===== config.mk =====
export PLATFORM = ihp-sg13g2
export DESIGN_NAME = stall_flush_controller
export DESIGN_NICKNAME = d
export VERILOG_FILES = /design/src/rtl/stall_flush_controller.sv
export SDC_FILE = /design/constraint.sdc
export NUM_CORES = 1
export LEC_CHECK = 0
export ABC_CLOCK_PERIOD_IN_PS = 1080
export BUFFER_PORTS_ARGS = -buffer_cell sg13g2_buf_2
export CAP_MARGIN = 20
export CORE_UTILIZATION = 37
export DETAILED_ROUTE_END_ITERATION = 8
export PLACE_DENSITY = 0.8
export SLEW_MARGIN = 20
export SYNTH_ARGS = -nofsm -noshare
export SYNTH_HDL_FRONTEND = slang
export SYNTH_SLANG_ARGS = --single-unit

===== constraint.sdc =====
create_clock -name clk -period 1.08 [get_ports clk]
set_input_delay 0.27 -clock clk [delete_from_list [all_inputs] [get_ports clk]]
set_output_delay 0.27 -clock clk [all_outputs]
set_load 0.02 [all_outputs]

===== src/rtl/stall_flush_controller.sv =====
// Stall/flush sequencing for the 5-stage RV32 pipeline: load-use, branch, dmem wait and MUL/DIV handshake.
// Optional perf counters are built only when STALL_FLUSH_CTRL_PERF_EN is defined.
module stall_flush_controller #(
    parameter int unsigned MULDIV_TIMEOUT = 64,
    parameter int unsigned CNT_W          = 32
) (
    input  logic             clk,
    input  logic             rst,
    input  logic [4:0]       dec_rs1_addr,
    input  logic [4:0]       dec_rs2_addr,
    input  logic             dec_uses_rs1,
    input  logic             dec_uses_rs2,
    input  logic [4:0]       ex_rd_addr,
    input  logic             ex_mem_read,
    input  logic             ex_is_muldiv,
    input  logic             take_branch,
    input  logic             mem_req,
    input  logic             dmem_ready,
    input  logic             muldiv_done,
    output logic             stall_fetch,
    output logic             stall_dec,
    output logic             stall_ex,
    output logic             stall_mem,
    output logic             flush_fetch_dec,
    output logic             flush_dec_ex,
    output logic             flush_ex_mem,
    output logic             flush_mem_wb,
    output logic             muldiv_start,
    output logic             muldiv_timeout,
    output logic [CNT_W-1:0] stall_cycle_count,
    output logic [CNT_W-1:0] flush_count
);
    localparam int unsigned     WD_W    = $clog2(MULDIV_TIMEOUT);
    localparam logic [WD_W-1:0] WD_LAST = WD_W'(MULDIV_TIMEOUT - 1);

    typedef enum logic {RUN, MD_BUSY} state_e;

    state_e          state_q, state_d;
    logic [WD_W-1:0] wd_cnt_q, wd_cnt_d;
    logic            timeout_q, timeout_d;
    logic            mem_stall, load_use;

    assign mem_stall = mem_req & ~dmem_ready;
    assign load_use  = ex_mem_read && (ex_rd_addr != 5'd0) &&
                       ((dec_uses_rs1 && (dec_rs1_addr == ex_rd_addr)) ||
                        (dec_uses_rs2 && (dec_rs2_addr == ex_rd_addr)));

    always_comb begin
        stall_fetch     = 1'b0;
        stall_dec       = 1'b0;
        stall_ex        = 1'b0;
        stall_mem       = 1'b0;
        flush_fetch_dec = 1'b0;
        flush_dec_ex    = 1'b0;
        flush_ex_mem    = 1'b0;
        flush_mem_wb    = 1'b0;
        muldiv_start    = 1'b0;
        state_d         = state_q;
        wd_cnt_d        = wd_cnt_q;
        timeout_d       = timeout_q;

        // A dmem wait freezes everything, including the MUL/DIV state and watchdog.
        if (mem_stall) begin
            stall_fetch  = 1'b1;
            stall_dec    = 1'b1;
            stall_ex     = 1'b1;
            stall_mem    = 1'b1;
            flush_mem_wb = 1'b1;
        end else begin
            case (state_q)
                RUN: begin
                    if (ex_is_muldiv) begin
                        muldiv_start = 1'b1;
                        stall_fetch  = 1'b1;
                        stall_dec    = 1'b1;
                        stall_ex     = 1'b1;
                        flush_ex_mem = 1'b1;
                        state_d      = MD_BUSY;
                        wd_cnt_d     = '0;
                    end else if (take_branch) begin
                        flush_fetch_dec = 1'b1;
                        flush_dec_ex    = 1'b1;
                    end else if (load_use) begin
                        stall_fetch  = 1'b1;
                        stall_dec    = 1'b1;
                        flush_dec_ex = 1'b1;
                    end
                end
                MD_BUSY: begin
                    if (muldiv_done) begin
                        state_d = RUN;
                    end else if (wd_cnt_q == WD_LAST) begin
                        state_d   = RUN;
                        timeout_d = 1'b1;
                    end else begin
                        stall_fetch  = 1'b1;
                        stall_dec    = 1'b1;
                        stall_ex     = 1'b1;
                        flush_ex_mem = 1'b1;
                        wd_cnt_d     = wd_cnt_q + 1'b1;
                    end
                end
                default: state_d = RUN;
            endcase
        end

        if (rst) begin
            stall_fetch     = 1'b0;
            stall_dec       = 1'b0;
            stall_ex        = 1'b0;
            stall_mem       = 1'b0;
            flush_fetch_dec = 1'b0;
            flush_dec_ex    = 1'b0;
            flush_ex_mem    = 1'b0;
            flush_mem_wb    = 1'b0;
            muldiv_start    = 1'b0;
        end
    end

    always_ff @(posedge clk) begin
        if (rst) begin
            state_q   <= RUN;
            wd_cnt_q  <= '0;
            timeout_q <= 1'b0;
        end else begin
            state_q   <= state_d;
            wd_cnt_q  <= wd_cnt_d;
            timeout_q <= timeout_d;
        end
    end

    assign muldiv_timeout = timeout_q & ~rst;

`ifdef STALL_FLUSH_CTRL_PERF_EN
    logic [CNT_W-1:0] stall_cnt_q, stall_cnt_d;
    logic [CNT_W-1:0] flush_cnt_q, flush_cnt_d;

    always_comb begin
        stall_cnt_d = stall_cnt_q;
        flush_cnt_d = flush_cnt_q;
        if (stall_fetch) stall_cnt_d = stall_cnt_q + 1'b1;
        if (flush_fetch_dec | flush_dec_ex) flush_cnt_d = flush_cnt_q + 1'b1;
    end

    always_ff @(posedge clk) begin
        if (rst) begin
            stall_cnt_q <= '0;
            flush_cnt_q <= '0;
        end else begin
            stall_cnt_q <= stall_cnt_d;
            flush_cnt_q <= flush_cnt_d;
        end
    end

    assign stall_cycle_count = rst ? '0 : stall_cnt_q;
    assign flush_count       = rst ? '0 : flush_cnt_q;
`else
    assign stall_cycle_count = '0;
    assign flush_count       = '0;
`endif

endmodule


===== ihp-sg13g2_excerpts/config.mk =====
# Some lines of ihp-sg13g2/config.mk
# The design's config.mk overrides what is set with ?=.
export DONT_USE_CELLS += \
sg13g2_lgcp_1 \
sg13g2_sighold \
sg13g2_slgcp_1 \
sg13g2_dfrbp_2
export CORE_MARGIN ?= 17.5
export PLACE_DENSITY ?= 0.65
export MIN_ROUTING_LAYER    ?= Metal2
export MAX_ROUTING_LAYER    ?= Metal5

===== ihp-sg13g2_excerpts/tech.lef =====
# Some lines of ihp-sg13g2/lef/sg13g2_tech.lef
LAYER Metal1
  TYPE ROUTING ;
  DIRECTION HORIZONTAL ;
  PITCH 0.42 ;
  WIDTH 0.16 ;
END Metal1
LAYER Metal2
  TYPE ROUTING ;
  DIRECTION VERTICAL ;
  PITCH 0.48 ;
  WIDTH 0.20 ;
END Metal2
LAYER Metal3
  TYPE ROUTING ;
  DIRECTION HORIZONTAL ;
  PITCH 0.42 ;
  WIDTH 0.20 ;
END Metal3
LAYER Metal4
  TYPE ROUTING ;
  DIRECTION VERTICAL ;
  PITCH 0.48 ;
  WIDTH 0.20 ;
END Metal4
LAYER Metal5
  TYPE ROUTING ;
  DIRECTION HORIZONTAL ;
  PITCH 0.42 ;
  WIDTH 0.20 ;
END Metal5
# Some lines of ihp-sg13g2/lef/sg13g2_stdcell.lef
SITE CoreSite
  CLASS CORE ;
  SIZE 0.48 BY 3.78 ;
END CoreSite

===== ihp-sg13g2_excerpts/setRC.tcl =====
# Some lines of ihp-sg13g2/setRC.tcl
# kohm/um and pF/um, for estimates until the routed wires are extracted.
set_layer_rc -layer Metal2 -resistance 2.53519E-03 -capacitance 1.69121E-04
set_layer_rc -layer Metal3 -resistance 1.54329E-03 -capacitance 1.82832E-04
set_layer_rc -layer Metal4 -resistance 6.31424E-04 -capacitance 1.66454E-04
set_layer_rc -layer Metal5 -resistance 6.84051E-04 -capacitance 8.57431E-05
set_wire_rc -signal -resistance 2.07259E-03 -capacitance 1.73072E-04
set_wire_rc -clock -resistance 2.48603E-03 -capacitance 1.44812E-04

===== ihp-sg13g2_excerpts/cells.lib =====
/* Parts of the Liberty data used for synthesis and timing (excerpt, values as in the source). It
   holds, for a selection of cell families, the type with the most instances after synthesis (run
   1). It also covers part of the worst setup path after synthesis (run 1). Delay tables are given
   for some arcs of that path, cut to the rows and columns near its slews and loads. Where several
   tables fit an arc's edges, the slowest sets its delay; tables that set no delay on this path are
   left out. The other tables are samples, cut to their first index points. Other cells, attributes
   and tables are omitted. */
/* ihp-sg13g2/lib/sg13g2_stdcell_typ_1p20V_25C.lib */
library (sg13g2_stdcell_typ_1p20V_25C) {
  delay_model : table_lookup;
  capacitive_load_unit (1,pf);
  leakage_power_unit : "1pW";
  time_unit : "1ns";
  voltage_unit : "1V";
  input_threshold_pct_fall : 50;
  input_threshold_pct_rise : 50;
  nom_temperature : 25;
  nom_voltage : 1.2;
  output_threshold_pct_fall : 50;
  output_threshold_pct_rise : 50;
  slew_lower_threshold_pct_fall : 20;
  slew_lower_threshold_pct_rise : 20;
  slew_upper_threshold_pct_fall : 80;
  slew_upper_threshold_pct_rise : 80;
  operating_conditions (sg13g2_stdcell_typ_1p20V_25C) {
    process : 1;
    temperature : 25;
    voltage : 1.2;
  }
  power_lut_template (POWER_7x7ds1) {
    variable_1 : input_transition_time;
    variable_2 : total_output_net_capacitance;
  }
  lu_table_template (TIMING_DELAY_7x7ds1) {
    variable_1 : input_net_transition;
    variable_2 : total_output_net_capacitance;
  }
  cell (sg13g2_a22oi_1) {
    area : 10.8486;
    pin (Y) {
      direction : "output";
      function : "!((A1*A2)+(B1*B2))";
      timing () {
        related_pin : "A1";
        timing_sense : negative_unate;
        timing_type : combinational;
        when : "(A2 * B1)";
        cell_fall (TIMING_DELAY_7x7ds1) {
          index_1 ("0.0966, 0.174, 0.3294");
          index_2 ("0.001, 0.0234");
          values ( \
            "0.0760862, 0.181709", \
            "0.0964667, 0.219119", \
            "0.125164, 0.278817" \
          );
        }
      }
    }
    pin (A1) {
      direction : "input";
      capacitance : 0.00310361;
      rise_capacitance : 0.00308057;
      fall_capacitance : 0.00312665;
    }
    pin (A2) {
      direction : "input";
      capacitance : 0.00309569;
      rise_capacitance : 0.00314706;
      fall_capacitance : 0.00304433;
    }
    pin (B1) {
      direction : "input";
      capacitance : 0.00303787;
      rise_capacitance : 0.00317505;
      fall_capacitance : 0.0029007;
    }
    pin (B2) {
      direction : "input";
      capacitance : 0.00301539;
      rise_capacitance : 0.00307879;
      fall_capacitance : 0.002952;
    }
  }
  cell (sg13g2_buf_1) {
    area : 7.2576;
    cell_leakage_power : 110.317;
    pin (X) {
      direction : "output";
      function : "A";
      timing () {
        related_pin : "A";
        timing_sense : positive_unate;
        timing_type : combinational;
        cell_rise (TIMING_DELAY_7x7ds1) {
          index_1 ("0.0966, 0.174, 0.3294, 0.6408");
          index_2 ("0.001, 0.0234");
          values ( \
            "0.0829743, 0.149228", \
            "0.103788, 0.170779", \
            "0.132908, 0.202704", \
            "0.172056, 0.249008" \
          );
        }
      }
      internal_power () {
        related_pin : "A";
        rise_power (POWER_7x7ds1) {
          index_1 ("0.0186, 0.0966");
          index_2 ("0.001, 0.0234");
          values ( \
            "0.00571442, 0.00612442", \
            "0.00544305, 0.00577911" \
          );
        }
      }
    }
    pin (A) {
      direction : "input";
      capacitance : 0.00226339;
      rise_capacitance : 0.00229273;
      fall_capacitance : 0.00223405;
    }
  }
  cell (sg13g2_dfrbpq_1) {
    area : 48.9888;
    cell_leakage_power : 510.516;
    pin (Q) {
      direction : "output";
      function : "IQ";
    }
    pin (CLK) {
      direction : "input";
      capacitance : 0.00276968;
      rise_capacitance : 0.00296935;
      fall_capacitance : 0.00253673;
    }
    pin (D) {
      direction : "input";
      capacitance : 0.00141962;
      rise_capacitance : 0.00140953;
      fall_capacitance : 0.00142972;
    }
    pin (RESET_B) {
      direction : "input";
      capacitance : 0.00508666;
      rise_capacitance : 0.00509659;
      fall_capacitance : 0.00507838;
    }
    ff (IQ,IQN) {
      clear : "RESET_B'";
      clocked_on : "CLK";
      next_state : "D";
    }
  }
  cell (sg13g2_nand3_1) {
    area : 9.072;
    cell_leakage_power : 87.1848;
    pin (Y) {
      direction : "output";
      function : "!(A*B*C)";
    }
    pin (A) {
      direction : "input";
      capacitance : 0.00287977;
      rise_capacitance : 0.00291574;
      fall_capacitance : 0.0028438;
    }
    pin (B) {
      direction : "input";
      capacitance : 0.00300949;
      rise_capacitance : 0.00311491;
      fall_capacitance : 0.00290407;
    }
    pin (C) {
      direction : "input";
      capacitance : 0.00297917;
      rise_capacitance : 0.00310025;
      fall_capacitance : 0.00285809;
    }
  }
  cell (sg13g2_nor4_1) {
    area : 10.8864;
    pin (Y) {
      direction : "output";
      function : "!(A+B+C+D)";
      timing () {
        related_pin : "A";
        timing_sense : negative_unate;
        timing_type : combinational;
        cell_rise (TIMING_DELAY_7x7ds1) {
          index_1 ("0.0186, 0.0966");
          index_2 ("0.001, 0.0234");
          values ( \
            "0.11587, 0.382602", \
            "0.141161, 0.408673" \
          );
        }
      }
    }
    pin (A) {
      direction : "input";
      capacitance : 0.00298675;
      rise_capacitance : 0.0029524;
      fall_capacitance : 0.00302109;
    }
    pin (B) {
      direction : "input";
      capacitance : 0.003003;
      rise_capacitance : 0.00299387;
      fall_capacitance : 0.00301212;
    }
    pin (C) {
      direction : "input";
      capacitance : 0.00297233;
      rise_capacitance : 0.00298617;
      fall_capacitance : 0.00295848;
    }
    pin (D) {
      direction : "input";
      capacitance : 0.00283259;
      rise_capacitance : 0.00292446;
      fall_capacitance : 0.00274073;
    }
  }
  cell (sg13g2_o21ai_1) {
    area : 9.072;
    pin (Y) {
      direction : "output";
      function : "!((A1+A2)*B1)";
      timing () {
        related_pin : "A1";
        timing_sense : negative_unate;
        timing_type : combinational;
        cell_rise (TIMING_DELAY_7x7ds1) {
          index_1 ("0.0186, 0.0966");
          index_2 ("0.001, 0.0234");
          values ( \
            "0.0668415, 0.223627", \
            "0.0953483, 0.256032" \
          );
        }
      }
    }
    pin (A1) {
      direction : "input";
      capacitance : 0.00337155;
      rise_capacitance : 0.00346418;
      fall_capacitance : 0.00327892;
    }
    pin (A2) {
      direction : "input";
      capacitance : 0.0033406;
      rise_capacitance : 0.00352754;
      fall_capacitance : 0.00315366;
    }
    pin (B1) {
      direction : "input";
      capacitance : 0.00320963;
      rise_capacitance : 0.00329962;
      fall_capacitance : 0.00311964;
    }
  }
  cell (sg13g2_xor2_1) {
    area : 14.5152;
    pin (X) {
      direction : "output";
      function : "(A^B)";
      timing () {
        related_pin : "A";
        timing_sense : positive_unate;
        timing_type : combinational;
        when : "!B";
        cell_fall (TIMING_DELAY_7x7ds1) {
          index_1 ("0.0186, 0.0966");
          index_2 ("0.001, 0.0234");
          values ( \
            "0.0876569, 0.14919", \
            "0.116582, 0.179129" \
          );
        }
      }
    }
    pin (A) {
      direction : "input";
      capacitance : 0.00574527;
      rise_capacitance : 0.00581365;
      fall_capacitance : 0.00567688;
    }
    pin (B) {
      direction : "input";
      capacitance : 0.00513561;
      rise_capacitance : 0.00521677;
      fall_capacitance : 0.00505445;
    }
  }
}

Word-level counts from Yosys, hierarchy flattened
Cells that the tools add are included.

Flip-flop bits (word level): 8. Word-level logic and storage cells: 58. Bits of input ports: 25. Output and inout bits: 74.

Muxes and demuxes: 33. Eq/ne operators: 6. Reduce and logical (&&, ||, !) cells: 8. Bitwise gates (word level): 7. Add/sub/neg operators: 1.

Operator list (number): 1-bit 2-to-1 mux (27); 6-bit 2-to-1 mux (3); 6-bit case mux with 2 select lines (1); 5-bit == test (2); 4-bit AND reduction (2); 6-bit by 1-bit adder with 6-bit output, second input constant (1); 6-bit == test, second input constant (1); 2-bit != test, second input constant (3); 1-bit inverter (5); 5-bit nonzero test (1); 1-bit logical AND (4); 1-bit case mux with 2 select lines (2); 1-bit bitwise AND (2); 1-bit logical OR (1).

Logic depth before layout (Yosys ltp)
Gate-level depths: netlist (run 1).

Depth after elaboration: 10. Gate-level depth with buffers: 6. Gate-level depth less buffers: 4.

Worst setup path before layout (run 1)
Ideal clock, no wire load.

Kind: in2out. Start: input ex_rd_addr[0]. End: output stall_fetch. Path buffers: 1. Required time: 810 ps. Path slack: -218 ps. Stages on the path: 5. Data arrival time: 1028 ps. Cells stage by stage: xor2_1 > nor4_1 > a22oi_1 > o21ai_1 > buf_1.

Longest elaborated chain between the ends: 10. Elaborated cells between the ends (all ways): 14. Those cells by class: 2 x eq/ne; 6 x mux; 6 x reduce/logical.

RTL lines: start: declaration (line 13) `input logic [4:0] ex_rd_addr,`; 5-bit == test, on equally long branches (line 45, 46); 1-bit logical AND, on equally long branches (line 45, 46); 1-bit logical OR (line 45) `((dec_uses_rs1 && (dec_rs1_addr == ex_rd_addr)) ||`; 1-bit logical AND * (line 44) `assign load_use = ex_mem_read && (ex_rd_addr != 5'd0) &&`; 1-bit 2-to-1 mux * (3 in a row); 1-bit case mux with 2 select lines *; 1-bit 2-to-1 mux * (2 in a row); end: declaration (line 20) `output logic stall_fetch,`.

Mark *: on every way between the ends. The rest lies on a longest branch, timed or not.

Worst setup path in the final report (run 1)
Start: input ex_rd_addr[4]. End: output stall_dec.

Longest elaborated chain between the ends: 10. Elaborated cells between the ends (all ways): 14. Those cells by class: 2 x eq/ne; 6 x mux; 6 x reduce/logical.

RTL lines: 5-bit == test, on equally long branches (line 45, 46); 1-bit logical AND, on equally long branches (line 45, 46); 1-bit logical OR (line 45); 1-bit logical AND * (line 44); 1-bit 2-to-1 mux * (line 83) `end else if (load_use) begin`; 1-bit 2-to-1 mux * (line 80) `end else if (take_branch) begin`; 1-bit 2-to-1 mux * (line 72) `if (ex_is_muldiv) begin`; 1-bit case mux with 2 select lines * (line 70) `case (state_q)`; 1-bit 2-to-1 mux * (line 63) `if (mem_stall) begin`; 1-bit 2-to-1 mux * (line 107) `if (rst) begin`; end: declaration (line 21) `output logic stall_dec,`.

Marks and branches as above.

Use of the excerpt's cells after synthesis (run 1)
Cells by type: buf_1 (number 66, area 479.0 µm²); nand3_1 (number 11, area 99.8 µm²); dfrbpq_1 (number 8, area 391.9 µm²); xor2_1 (number 8, area 116.1 µm²); nor4_1 (number 8, area 87.1 µm²); o21ai_1 (number 8, area 72.6 µm²); a22oi_1 (number 1, area 10.8 µm²); types not in the excerpt (20) (number 53, area 567.9 µm²); total (number 163, area 1825.2 µm²).

Cell delays on the worst setup path before layout (run 1)
Ideal clock, no wire load.

Kind: in2out. Arrival at the input port: 0.2700 ns.

Arcs: xor2_1 (timing arc A -> X, transitions fall -> fall, input slew 0.0000 ns, fanout 1, load capacitance 0.0030 pF, arc delay 0.0863 ns, arrival at the output 0.3563 ns); nor4_1 (timing arc A -> Y, transitions fall -> rise, input slew 0.0369 ns, fanout 1, load capacitance 0.0031 pF, arc delay 0.1466 ns, arrival at the output 0.5029 ns); a22oi_1 (timing arc A1 -> Y, transitions rise -> fall, input slew 0.1158 ns, fanout 2, load capacitance 0.0066 pF, arc delay 0.1084 ns, arrival at the output 0.6113 ns); o21ai_1 (timing arc A1 -> Y, transitions fall -> rise, input slew 0.0789 ns, fanout 2, load capacitance 0.0223 pF, arc delay 0.2408 ns, arrival at the output 0.8520 ns); buf_1 (timing arc A -> X, transitions rise -> rise, input slew 0.2519 ns, fanout 1, load capacitance 0.0200 pF, arc delay 0.1764 ns, arrival at the output 1.0284 ns).

Data arrival time: 1.0284 ns. Required time: 0.8100 ns. Path slack: -0.2184 ns.

==> flow_summary_export.csv, run 1 <==
group,metric,value,unit
sta,setup_viol,5,
setup_path,worstReg2RegEnd,"state_q$_SDFFE_PP0N_",
detailed_routing,drt-pass1-iter-count,4,
setup_path,ff2ff_path_depth,7,
worst_hold_path,hold_class,"reg -> reg",
setup_path,crit_required,810,ps
cells_and_area,seqCellArea,393.7,um^2
cells_and_area,syn_to_final_growth,39.86,%
clock_tree,cts_tree,"done",
logic_synthesis,muxShareOfSynthArea,0,%
logic_synthesis,synth.area.top_cells,"buf_1 26%, dfrbpq_1 21%, xor2_1 6.4%",
die,n_tap_cell,0,
die,die_w,105.2,um
grt,grt_pass1_wl,7106,um
clock_tree,ctsHoldBuffers,0,
power_and_ir_drop,power.leakage,149.0,nW
die,coreArea,4736,um^2
cells_and_area,postLayoutCoreUtil,53.91,%
place,dp.cells,222,
cells_and_area,fillCellCount,280,
cells_and_area,drive_gt1_share,24.57,%
sta,period_minus_slack,1287,ps
detailed_routing,antenna_left,0,
clock_tree,root_buffer,"buf_4",
logic_synthesis,synth_commonest_cells,"66 x buf_1, 11 x nand3_1",
sta,rsz0062_at_grt,"yes",
detailed_routing,dr.max_layer_used,"Metal5",
detailed_routing,routed_via_density,4.414,
worst_hold_path,worstHoldPathCells,2,
run,cap_violations,0,
sta,maxSlewViolCount,0,
die,initial_core_util,38.54,%
cells_and_area,n_antenna_cell,0,
sta,tightestPinTransition,161.1,ps
cells_and_area,multiInputGateArea,867.3,um^2
sta,fmax,0.7773,GHz
sta,setup_tns,-869.4,ps
place,place.gp.congestion,0.5840,
status,status,"complete, but fails checks",
logic_synthesis,synth-compound-area-share,9.143,%
cells_and_area,stdcell_area,2553,um^2
clock_tree,numClockSinks,8,
power_and_ir_drop,p_per_area,345.2,nW/um^2
die,pin_count,99,
sta,period_share,119.1,%
logic_synthesis,synth_cell_types,27,
detailed_routing,routed_wirelength,5175,um
logic_synthesis,synthSimpleGateAreaFrac,27.14,%
place,place_worst_setup_slack,-201.9,ps
logic_synthesis,yosysSeqAreaShare,21.47,%
detailed_routing,first_iter_violations,103,
sta,slew-limit-headroom,93.58,%
setup_path,crit_path_end_kind,"output port",
clock_tree,numCtsBuffers,3,
grt,grt_overflow_total,0,
detailed_routing,wl_per_cell,22.31,um
place,dpl.hpwl,4115,um
status,violations,"negative setup slack",
logic_synthesis,synth_top_cell_by_area,"buf_1",
detailed_routing,wl_metal4,127,um
clock_tree,clkTransAtPathRegs,40,ps
setup_path,r2r_setup_slack,10,ps
clock_tree,h-tree-depth,1,
sta,setup_slack,-206.6,ps
setup_path,startpoint,"ex_rd_addr[4]",
cells_and_area,stdcell_count,232,
logic_synthesis,synth_warnings,1,
die,die_y,105.2,um
setup_path,cp_slowest_stage_delay,170,ps
place,port_buffers,34,
sta,drv_fanout,0,
setup_path,critPathLaunchType,"primary input",
grt,grtUsageTotal,5.849,%
detailed_routing,drc_errors,0,
power_and_ir_drop,ir_drop,0.001982,V
sta,finalHoldViolCount,0,
die,row_count,18,
detailed_routing,metal2_length,3131,um
worst_hold_path,worstHoldStart,"timeout_q$_SDFFE_PP0P_",
logic_synthesis,ys.flop_type,"dfrbpq_1",
place,dpl-instance-area,2261,um^2
grt,antenna_found_initial,0,
die,dieArea,11070,um^2
logic_synthesis,ys_seq_elements,8,
clock_tree,clock_latency,160,ps
setup_path,reg2reg_from,"wd_cnt_q[0]$_SDFFE_PP0P_",
logic_synthesis,synth_most_common_cell,"buf_1",
setup_path,worstPathArrival,1020,ps
logic_synthesis,synth_xor_area_share,7.952,%
clock_tree,cts_buffer_depth,2,
setup_path,cp_max_fo,3,
logic_synthesis,synth_comb_area_leader,"buffers and inverters",
logic_synthesis,synthCells,163,
logic_synthesis,synth_area,1825,um^2
sta,fin_skew,6.291,ps
setup_path,worstSetupPathType,"in -> out",
setup_path,critical_path.cell_chain,"buf_16, xor2_1, nor4_2, a22oi_1, o21ai_1, buf_2",
setup_path,crit_slowest_cell,"nor4_2",
worst_hold_path,hold_end,"timeout_q$_SDFFE_PP0P_",
logic_synthesis,yosys.area.top_type_share,26.24,%
detailed_routing,wl_metal3,1904,um
grt,grt_pass1_vias,1038,
logic_synthesis,avgSynthCellArea,11.20,um^2
detailed_routing,num_vias,1024,
grt,grt_max_degree,9,
cells_and_area,nets,259,
-- registers in the layout (all words and copies together) (netlist names) --
register	count
state_q	1
wd_cnt_q	6
timeout_q	1
-- per-layer routing --
metal,GRT usage (%),vias to the layer above
Metal5,0,-
Metal2,16.76,447
Metal3,7.815,24
Metal4,0,2
Metal1,-,551
-- layout make-up --
type,instances,share of cell area [%]
Clock buffer,3,1.706
Inverter,7,1.635
Multi-Input combinational cell,76,33.97
Sequential cell,8,15.42
Tie cell,72,20.47
Timing Repair Buffer,66,26.79
-- critical path, delay by kind of cell --
kind                      cells  cell delay, ps
buffers and inverters         2             200
AOI/OAI and AO/OA             2             270
xor gates and xnor gates      1             110
and+or+nand+nor               1             170
-- power by group --
group | internal (mW) | total, mW | switching (mW)
registers | 0.408 | 0.411 | 0.00372
logic | 0.105 | 0.301 | 0.195
clock network | 0.102 | 0.169 | 0.0676
-- cell usage in the layout, fill, tap and decap left out, drive strengths merged, types with 2 or more instances in the layout --
master / instances
nand2: 3
nor4: 8
nand2b: 4
and2: 3
dfrbpq: 8
nor2: 4
nor3: 4
nand3: 11
xor2: 8
nand4: 5
tielo: 64
nor2b: 4
inv: 7
xnor2: 2
a21oi: 6
o21ai: 8
tiehi: 8
buf: 69
-- kinds of logic (layout without fill, tap and decap cells) --
logic type             Yosys count  count (layout)
other                            2              72
AO/OA/AOI/OAI                   17              17
buffers and inverters           77              76
flip-flops                       8               8
XOR/XNOR                        10              10
AND/OR/NAND/NOR                 49              49
-- how the worst max path moves through the flow --
stage	end	slack (ps)	depth (start not counted)
finish	stall_dec	-210	6
global route	stall_dec	-260	6
CTS	stall_fetch	-170	5
detailed placement	stall_fetch	-200	6
global placement	stall_fetch	-150	6
floorplan	stall_fetch	-210	5
-- through the flow --
stage / hold WS (ps) / power (mW)
floorplan: 268.6 / 0.6389
global placement: 283.3 / 0.6549
detailed placement: 292.4 / 0.6565
CTS: 302.7 / 0.8426
global route: 319.2 / 0.9210
finish: 298.3 / 0.8814
-- repair_timing --
item | CTS | global route
setup endpoints to repair | 6 | 12
setup buffers | 4 | 3
resized for setup | 9 | 12
pin swaps | 9 | 6
No activity file was read; power rests on OpenSTA's default activity.
==> run 2, diff against run 1 <==
--- a/config.mk
+++ b/config.mk
@@ -5,11 +5,12 @@
 export SDC_FILE = /design/constraint.sdc
 export NUM_CORES = 1
 export LEC_CHECK = 0
-export ABC_CLOCK_PERIOD_IN_PS = 1080
+export ABC_CLOCK_PERIOD_IN_PS = 1000
 export BUFFER_PORTS_ARGS = -buffer_cell sg13g2_buf_2
 export CAP_MARGIN = 20
 export CORE_UTILIZATION = 37
 export DETAILED_ROUTE_END_ITERATION = 8
+export HOLD_SLACK_MARGIN = 0.08
 export PLACE_DENSITY = 0.8
 export SLEW_MARGIN = 20
 export SYNTH_ARGS = -nofsm -noshare
==> constraint.sdc (replaced) <==
create_clock -name clk -period 1 [get_ports clk]
set_input_delay 0.25 -clock clk [delete_from_list [all_inputs] [get_ports clk]]
set_output_delay 0.25 -clock clk [all_outputs]
set_load 0.02 [all_outputs]
==> run 2 against run 1 <==
Effect of this change:
- the flow still finishes with violations (negative setup slack)
- hold slack better by 16 ps
- clock power increased by 8%
- critical path depth did not move
- count of clock-buffer cells in the layout is the same
- critical endpoint is now stall_ex
- largest power group unchanged
- highest routed layer is now Metal4
==> flow_summary_export.csv, run 2 (synthesized netlist as in run 1, its figures left out) <==
group,metric,value,unit
cells_and_area,regMostFlops,"wd_cnt_q",
clock_tree,root_buffer,"buf_4",
detailed_routing,drc_errors,0,
setup_path,worstSetupPathType,"reg -> out",
setup_path,worstReg2RegEnd,"wd_cnt_q[0]$_SDFFE_PP0P_",
die,dieArea,11070,um^2
setup_path,crit_required,750,ps
die,coreArea,4736,um^2
cells_and_area,reg.largest.list,"wd_cnt_q: 6 flops, state_q: 1 flops, timeout_q: 1 flops",
die,pin_count,99,
detailed_routing,first_iter_violations,62,
power_and_ir_drop,p_per_area,369.9,nW/um^2
cells_and_area,layout_commonest_cell,"tielo",
clock_tree,numCtsBuffers,3,
clock_tree,h-tree-depth,1,
detailed_routing,routed_wirelength,4911,um
sta,fmax,0.7955,GHz
setup_path,crit_slowest_cell,"and4_2",
setup_path,cp_max_fo,3,
setup_path,critical_path.cell_chain,"and4_2, a21oi_2, o21ai_1, buf_1, inv_2, buf_8",
sta,slew-limit-headroom,92.71,%
cells_and_area,stdcell_area,2544,um^2
detailed_routing,dr.max_layer_used,"Metal4",
cells_and_area,n_antenna_cell,0,
sta,drv_fanout,0,
grt,grt_pass1_wl,6962,um
status,violations,"negative setup slack",
sta,setup_slack,-257.0,ps
setup_path,critPathCapture,"stall_ex",
grt,grt_pass1_vias,1044,
die,die_w,105.2,um
sta,tightestPinTransition,182.8,ps
setup_path,reg2reg_from,"wd_cnt_q[1]$_SDFFE_PP0P_",
detailed_routing,routed_via_density,4.253,
detailed_routing,metal2_length,2933,um
setup_path,crit_path_end_kind,"output port",
cells_and_area,largest_reg_flops,6,
place,dpl-instance-area,2335,um^2
grt,antenna_found_initial,0,
grt,grtUsageTotal,5.754,%
setup_path,startpoint,"wd_cnt_q[1]$_SDFFE_PP0P_",
place,place.gp.congestion,0.5647,
detailed_routing,wl_metal3,1841,um
setup_path,ff2ff_path_depth,6,
clock_tree,clock_latency,160,ps
place,port_buffers,34,
sta,period_minus_slack,1257,ps
place,dp.cells,230,
die,n_tap_cell,0,
run,cap_violations,0,
sta,setup_viol,11,
setup_path,cp_slowest_stage_delay,200,ps
die,initial_core_util,38.54,%
setup_path,critPathLaunchType,"register",
detailed_routing,drt-pass1-iter-count,4,
detailed_routing,num_vias,1008,
cells_and_area,stdcell_count,237,
sta,fin_skew,3.729,ps
cells_and_area,nets,264,
sta,maxSlewViolCount,0,
clock_tree,clkTransAtPathRegs,30,ps
status,status,"complete, but fails checks",
power_and_ir_drop,ir_drop,0.001129,V
place,dpl.hpwl,4167,um
power_and_ir_drop,power.total,0.9409,mW
setup_path,r2r_setup_slack,-70,ps
clock_tree,numClockSinks,8,
die,row_count,18,
cells_and_area,mostFrequentLayoutCells,"64 x tielo, 35 x buf_2, 32 x buf_1",
detailed_routing,antenna_left,0,
grt,grt_overflow_total,0,
detailed_routing,wl_per_cell,20.72,um
detailed_routing,wl_metal4,136,um
power_and_ir_drop,power.leakage,146.7,nW
die,die_y,105.2,um
clock_tree,cts_buffer_depth,2,
sta,period_share,125.7,%
worst_hold_path,hold_class,"reg -> reg",
sta,rsz0062_at_grt,"yes",
clock_tree,cts_tree,"done",
grt,grt_max_degree,9,
sta,whs,313.9,ps
sta,finalHoldViolCount,0,
setup_path,worstPathArrival,1010,ps
cells_and_area,drive_gt1_share,26.58,%
cells_and_area,syn_to_final_growth,39.36,%
run 2: changes by cell type in the layout (fill, tap and decap cells not counted):
cell / change
buf_1: +3
buf_16: -3
buf_2: +3
buf_8: +2
nor4_1: -2
nor4_2: +2
dfrbpq_1: -1
dfrbpq_2: +1
nand2_1: +1
nand2_2: -1
nor2_1: -1
nor2_2: +1
nor3_1: -1
nor3_2: +1
run 2: metal layers:
| metal | GRT usage (%) | vias up |
|---|---|---|
| Metal1 | - | 561 |
| Metal2 | 15.91 | 419 |
| Metal3 | 8.114 | 28 |
| Metal4 | 0 | 0 |
| Metal5 | 0 | - |
run 2: worst max-delay path, delay by kind of cell, from the launching register on:
family                 cells  cell delay, ps
AO/OA/AOI/OAI              2             230
buffers and inverters      3             220
AND/OR/NAND/NOR            1             200
flip-flops                 1             180
run 2: layout make-up:
cell class                 count  area [um^2]
sequential                     8        395.5
tie                           72        522.5
inverter                       7        41.73
fill                         280         2192
multi-input combinational     76        896.3
timing repair buffer          71        644.1
clock buffer                   3        43.55
run 2: worst min path at each step:
stage | end | from | slack [ps] | cells after the start
global route | timeout_q$_SDFFE_PP0P_ | timeout_q$_SDFFE_PP0P_ | 350 | 2
CTS | timeout_q$_SDFFE_PP0P_ | timeout_q$_SDFFE_PP0P_ | 320 | 2
finish | timeout_q$_SDFFE_PP0P_ | timeout_q$_SDFFE_PP0P_ | 310 | 2
floorplan | timeout_q$_SDFFE_PP0P_ | timeout_q$_SDFFE_PP0P_ | 270 | 2
detailed placement | timeout_q$_SDFFE_PP0P_ | timeout_q$_SDFFE_PP0P_ | 310 | 2
global placement | timeout_q$_SDFFE_PP0P_ | timeout_q$_SDFFE_PP0P_ | 290 | 2
run 2: metrics by stage:
step | util [%] | setup WS (ps) | TNS, ps
2_1_floorplan | - | -245.2 | -395.5
3_3_place_gp | 49.31 | -192.4 | -1064
3_5_place_dp | 49.31 | -206.6 | -1160
4_1_cts | 51.11 | -258.8 | -1408
5_1_grt | 53.72 | -325.4 | -1995
6_report | 53.72 | -257.0 | -1339
run 2: what timing repair did:
| action | 4_1_cts | 5_1_grt |
|---|---|---|
| pin swaps | 3 | 13 |
| gates resized for setup | 2 | 15 |
| setup buffers | 3 | 3 |
| endpoints found under the setup margin | 9 | 15 |
| hold buffers | 0 | 0 |
run 2: power by group:
group | total (mW) | internal, mW | switching [mW]
logic | 0.315 | 0.106 | 0.210
clock network | 0.182 | 0.110 | 0.0722
registers | 0.444 | 0.441 | 0.00273
total | 0.941 | 0.656 | 0.285
==> run 3, diff against run 2 <==
--- a/config.mk
+++ b/config.mk
@@ -8,10 +8,10 @@
 export ABC_CLOCK_PERIOD_IN_PS = 1000
 export BUFFER_PORTS_ARGS = -buffer_cell sg13g2_buf_2
 export CAP_MARGIN = 20
-export CORE_UTILIZATION = 37
+export CORE_UTILIZATION = 35
 export DETAILED_ROUTE_END_ITERATION = 8
 export HOLD_SLACK_MARGIN = 0.08
-export PLACE_DENSITY = 0.8
+export PLACE_DENSITY = 0.77
 export SLEW_MARGIN = 20
 export SYNTH_ARGS = -nofsm -noshare
 export SYNTH_HDL_FRONTEND = slang
==> run 3 against run 2 <==
Effect of this change:
- the flow still finishes with violations (negative setup slack)
- non-clock buffer count up 7
- design area up 3.3%
- total power up 0.81%
- die area up 3.8%
- utilization up 0.27 points
- critical endpoint is now stall_fetch
- largest cell class unchanged
- highest routed layer unchanged
==> flow_summary_export.csv, run 3 (synthesized netlist as in run 1, its figures left out) <==
group,metric,value,unit
status,status,"complete, but fails checks",
status,violations,"negative setup slack",
cells_and_area,n_antenna_cell,0,
clock_tree,numClockSinks,8,
power_and_ir_drop,power.leakage,154.5,nW
die,row_count,18,
cells_and_area,syn_to_final_growth,43.94,%
setup_path,critPathLaunchType,"primary input",
clock_tree,numCtsBuffers,3,
place,dpl.hpwl,4363,um
die,die_y,107.2,um
die,die_w,107.2,um
die,n_tap_cell,0,
cells_and_area,stdcell_count,244,
cells_and_area,reg.largest.list,"wd_cnt_q: 6 flops, state_q: 1 flops, timeout_q: 1 flops",
setup_path,crit_path_end_kind,"output port",
clock_tree,clock_latency,160,ps
power_and_ir_drop,ir_drop,0.002200,V
grt,grt_overflow_total,0,
detailed_routing,drc_errors,0,
detailed_routing,first_iter_violations,97,
place,port_buffers,34,
sta,drv_fanout,0,
power_and_ir_drop,power.total,0.9485,mW
sta,setup_slack,-298.8,ps
die,pin_count,99,
cells_and_area,mostFrequentLayoutCells,"64 x tielo, 41 x buf_2, 31 x buf_1",
sta,rsz0062_at_grt,"yes",
detailed_routing,routed_wirelength,5223,um
detailed_routing,drt-pass1-iter-count,4,
cells_and_area,layout_commonest_cell,"tielo",
grt,grt_pass1_wl,7459,um
cells_and_area,drive_gt1_share,28.28,%
place,place.gp.congestion,0.5285,
clock_tree,cts_tree,"done",
sta,finalHoldViolCount,0,
setup_path,worstPathArrival,1050,ps
clock_tree,cts_buffer_depth,2,
detailed_routing,wl_per_cell,21.41,um
cells_and_area,largest_reg_flops,6,
detailed_routing,antenna_left,0,
cells_and_area,regMostFlops,"wd_cnt_q",
setup_path,worstSetupPathType,"in -> out",
sta,period_share,129.9,%
cells_and_area,seqCellArea,393.7,um^2
die,coreArea,4866,um^2
detailed_routing,wl_metal4,275,um
sta,tightestPinTransition,178.8,ps
grt,grtUsageTotal,5.933,%
grt,grt_max_degree,8,
setup_path,crit_required,750,ps
grt,antenna_found_initial,0,
sta,setup_tns,-1787,ps
setup_path,cp_max_fo,3,
sta,maxSlewViolCount,0,
power_and_ir_drop,p_per_area,361.0,nW/um^2
sta,fin_skew,1.682,ps
sta,fmax,0.7700,GHz
run,cap_violations,0,
detailed_routing,num_vias,1094,
die,dieArea,11500,um^2
detailed_routing,metal2_length,2950,um
grt,grt_pass1_vias,1135,
clock_tree,root_buffer,"buf_4",
cells_and_area,nets,271,
place,dp.cells,228,
die,initial_core_util,37.51,%
setup_path,r2r_setup_slack,-190,ps
cells_and_area,fillCellCount,280,
clock_tree,clkTransAtPathRegs,30,ps
sta,setup_viol,12,
sta,period_minus_slack,1299,ps
clock_tree,h-tree-depth,1,
clock_tree,ctsHoldBuffers,0,
detailed_routing,routed_via_density,4.484,
sta,slew-limit-headroom,92.87,%
detailed_routing,wl_metal3,1996,um
worst_hold_path,hold_class,"reg -> reg",
cells_and_area,multiInputGateArea,874.5,um^2
## run 3: final timing paths
check	startpoint	to	cells after the start
setup / recovery	ex_rd_addr[4]	stall_fetch	6
hold / removal	timeout_q$_SDFFE_PP0P_	timeout_q$_SDFFE_PP0P_	2
setup reg to reg	wd_cnt_q[1]$_SDFFE_PP0P_	state_q$_SDFFE_PP0N_	11
hold reg to reg	timeout_q$_SDFFE_PP0P_	timeout_q$_SDFFE_PP0P_	2
## run 3: repair_timing
action / CTS / global route
setup buffers: 9 / 6
setup endpoints to repair: 10 / 17
pin swaps: 5 / 7
gates resized for setup: 4 / 22
## run 3: worst max-delay path, stage by stage
cell and delay [ps]:
buf_2 80, xor2_1 110, nor4_1 170, a22oi_1 140
o21ai_1 160, buf_2 140
## run 3: through the flow
stage	utilization, %	instance area [um^2]	hold WS (ps)	worst slack [ps]
after floorplan	-	2355	268.6	-245.2
after global placement	47.69	2321	284.8	-195.3
after detailed placement	47.69	2321	295.6	-237.7
after CTS	50.41	2453	302.5	-240.5
after global routing	53.99	2627	331.6	-355.8
final	53.99	2627	301.5	-298.8
## run 3: layout make-up
type / instances / area share [%]
clock buffers: 3 / 1.657
inverters: 7 / 1.588
multi-input cells: 76 / 33.29
flip-flops and latches: 8 / 14.99
tie cells: 72 / 19.89
repair buffers: 78 / 28.59
## run 3: routing by layer
metal / vias up / global-route usage, % / part of all wire [%]
Metal2: 477 / 16.14 / 56
Metal3: 42 / 8.533 / 38
Metal5: - / 0 / 0
Metal1: 575 / - / -
Metal4: 0 / 0 / 5.3
## run 3: report_power, final
| part | switching [mW] | internal [mW] |
|---|---|---|
| Clock | 0.0701 | 0.110 |
| Sequential | 0.00346 | 0.440 |
| Combinational | 0.211 | 0.114 |
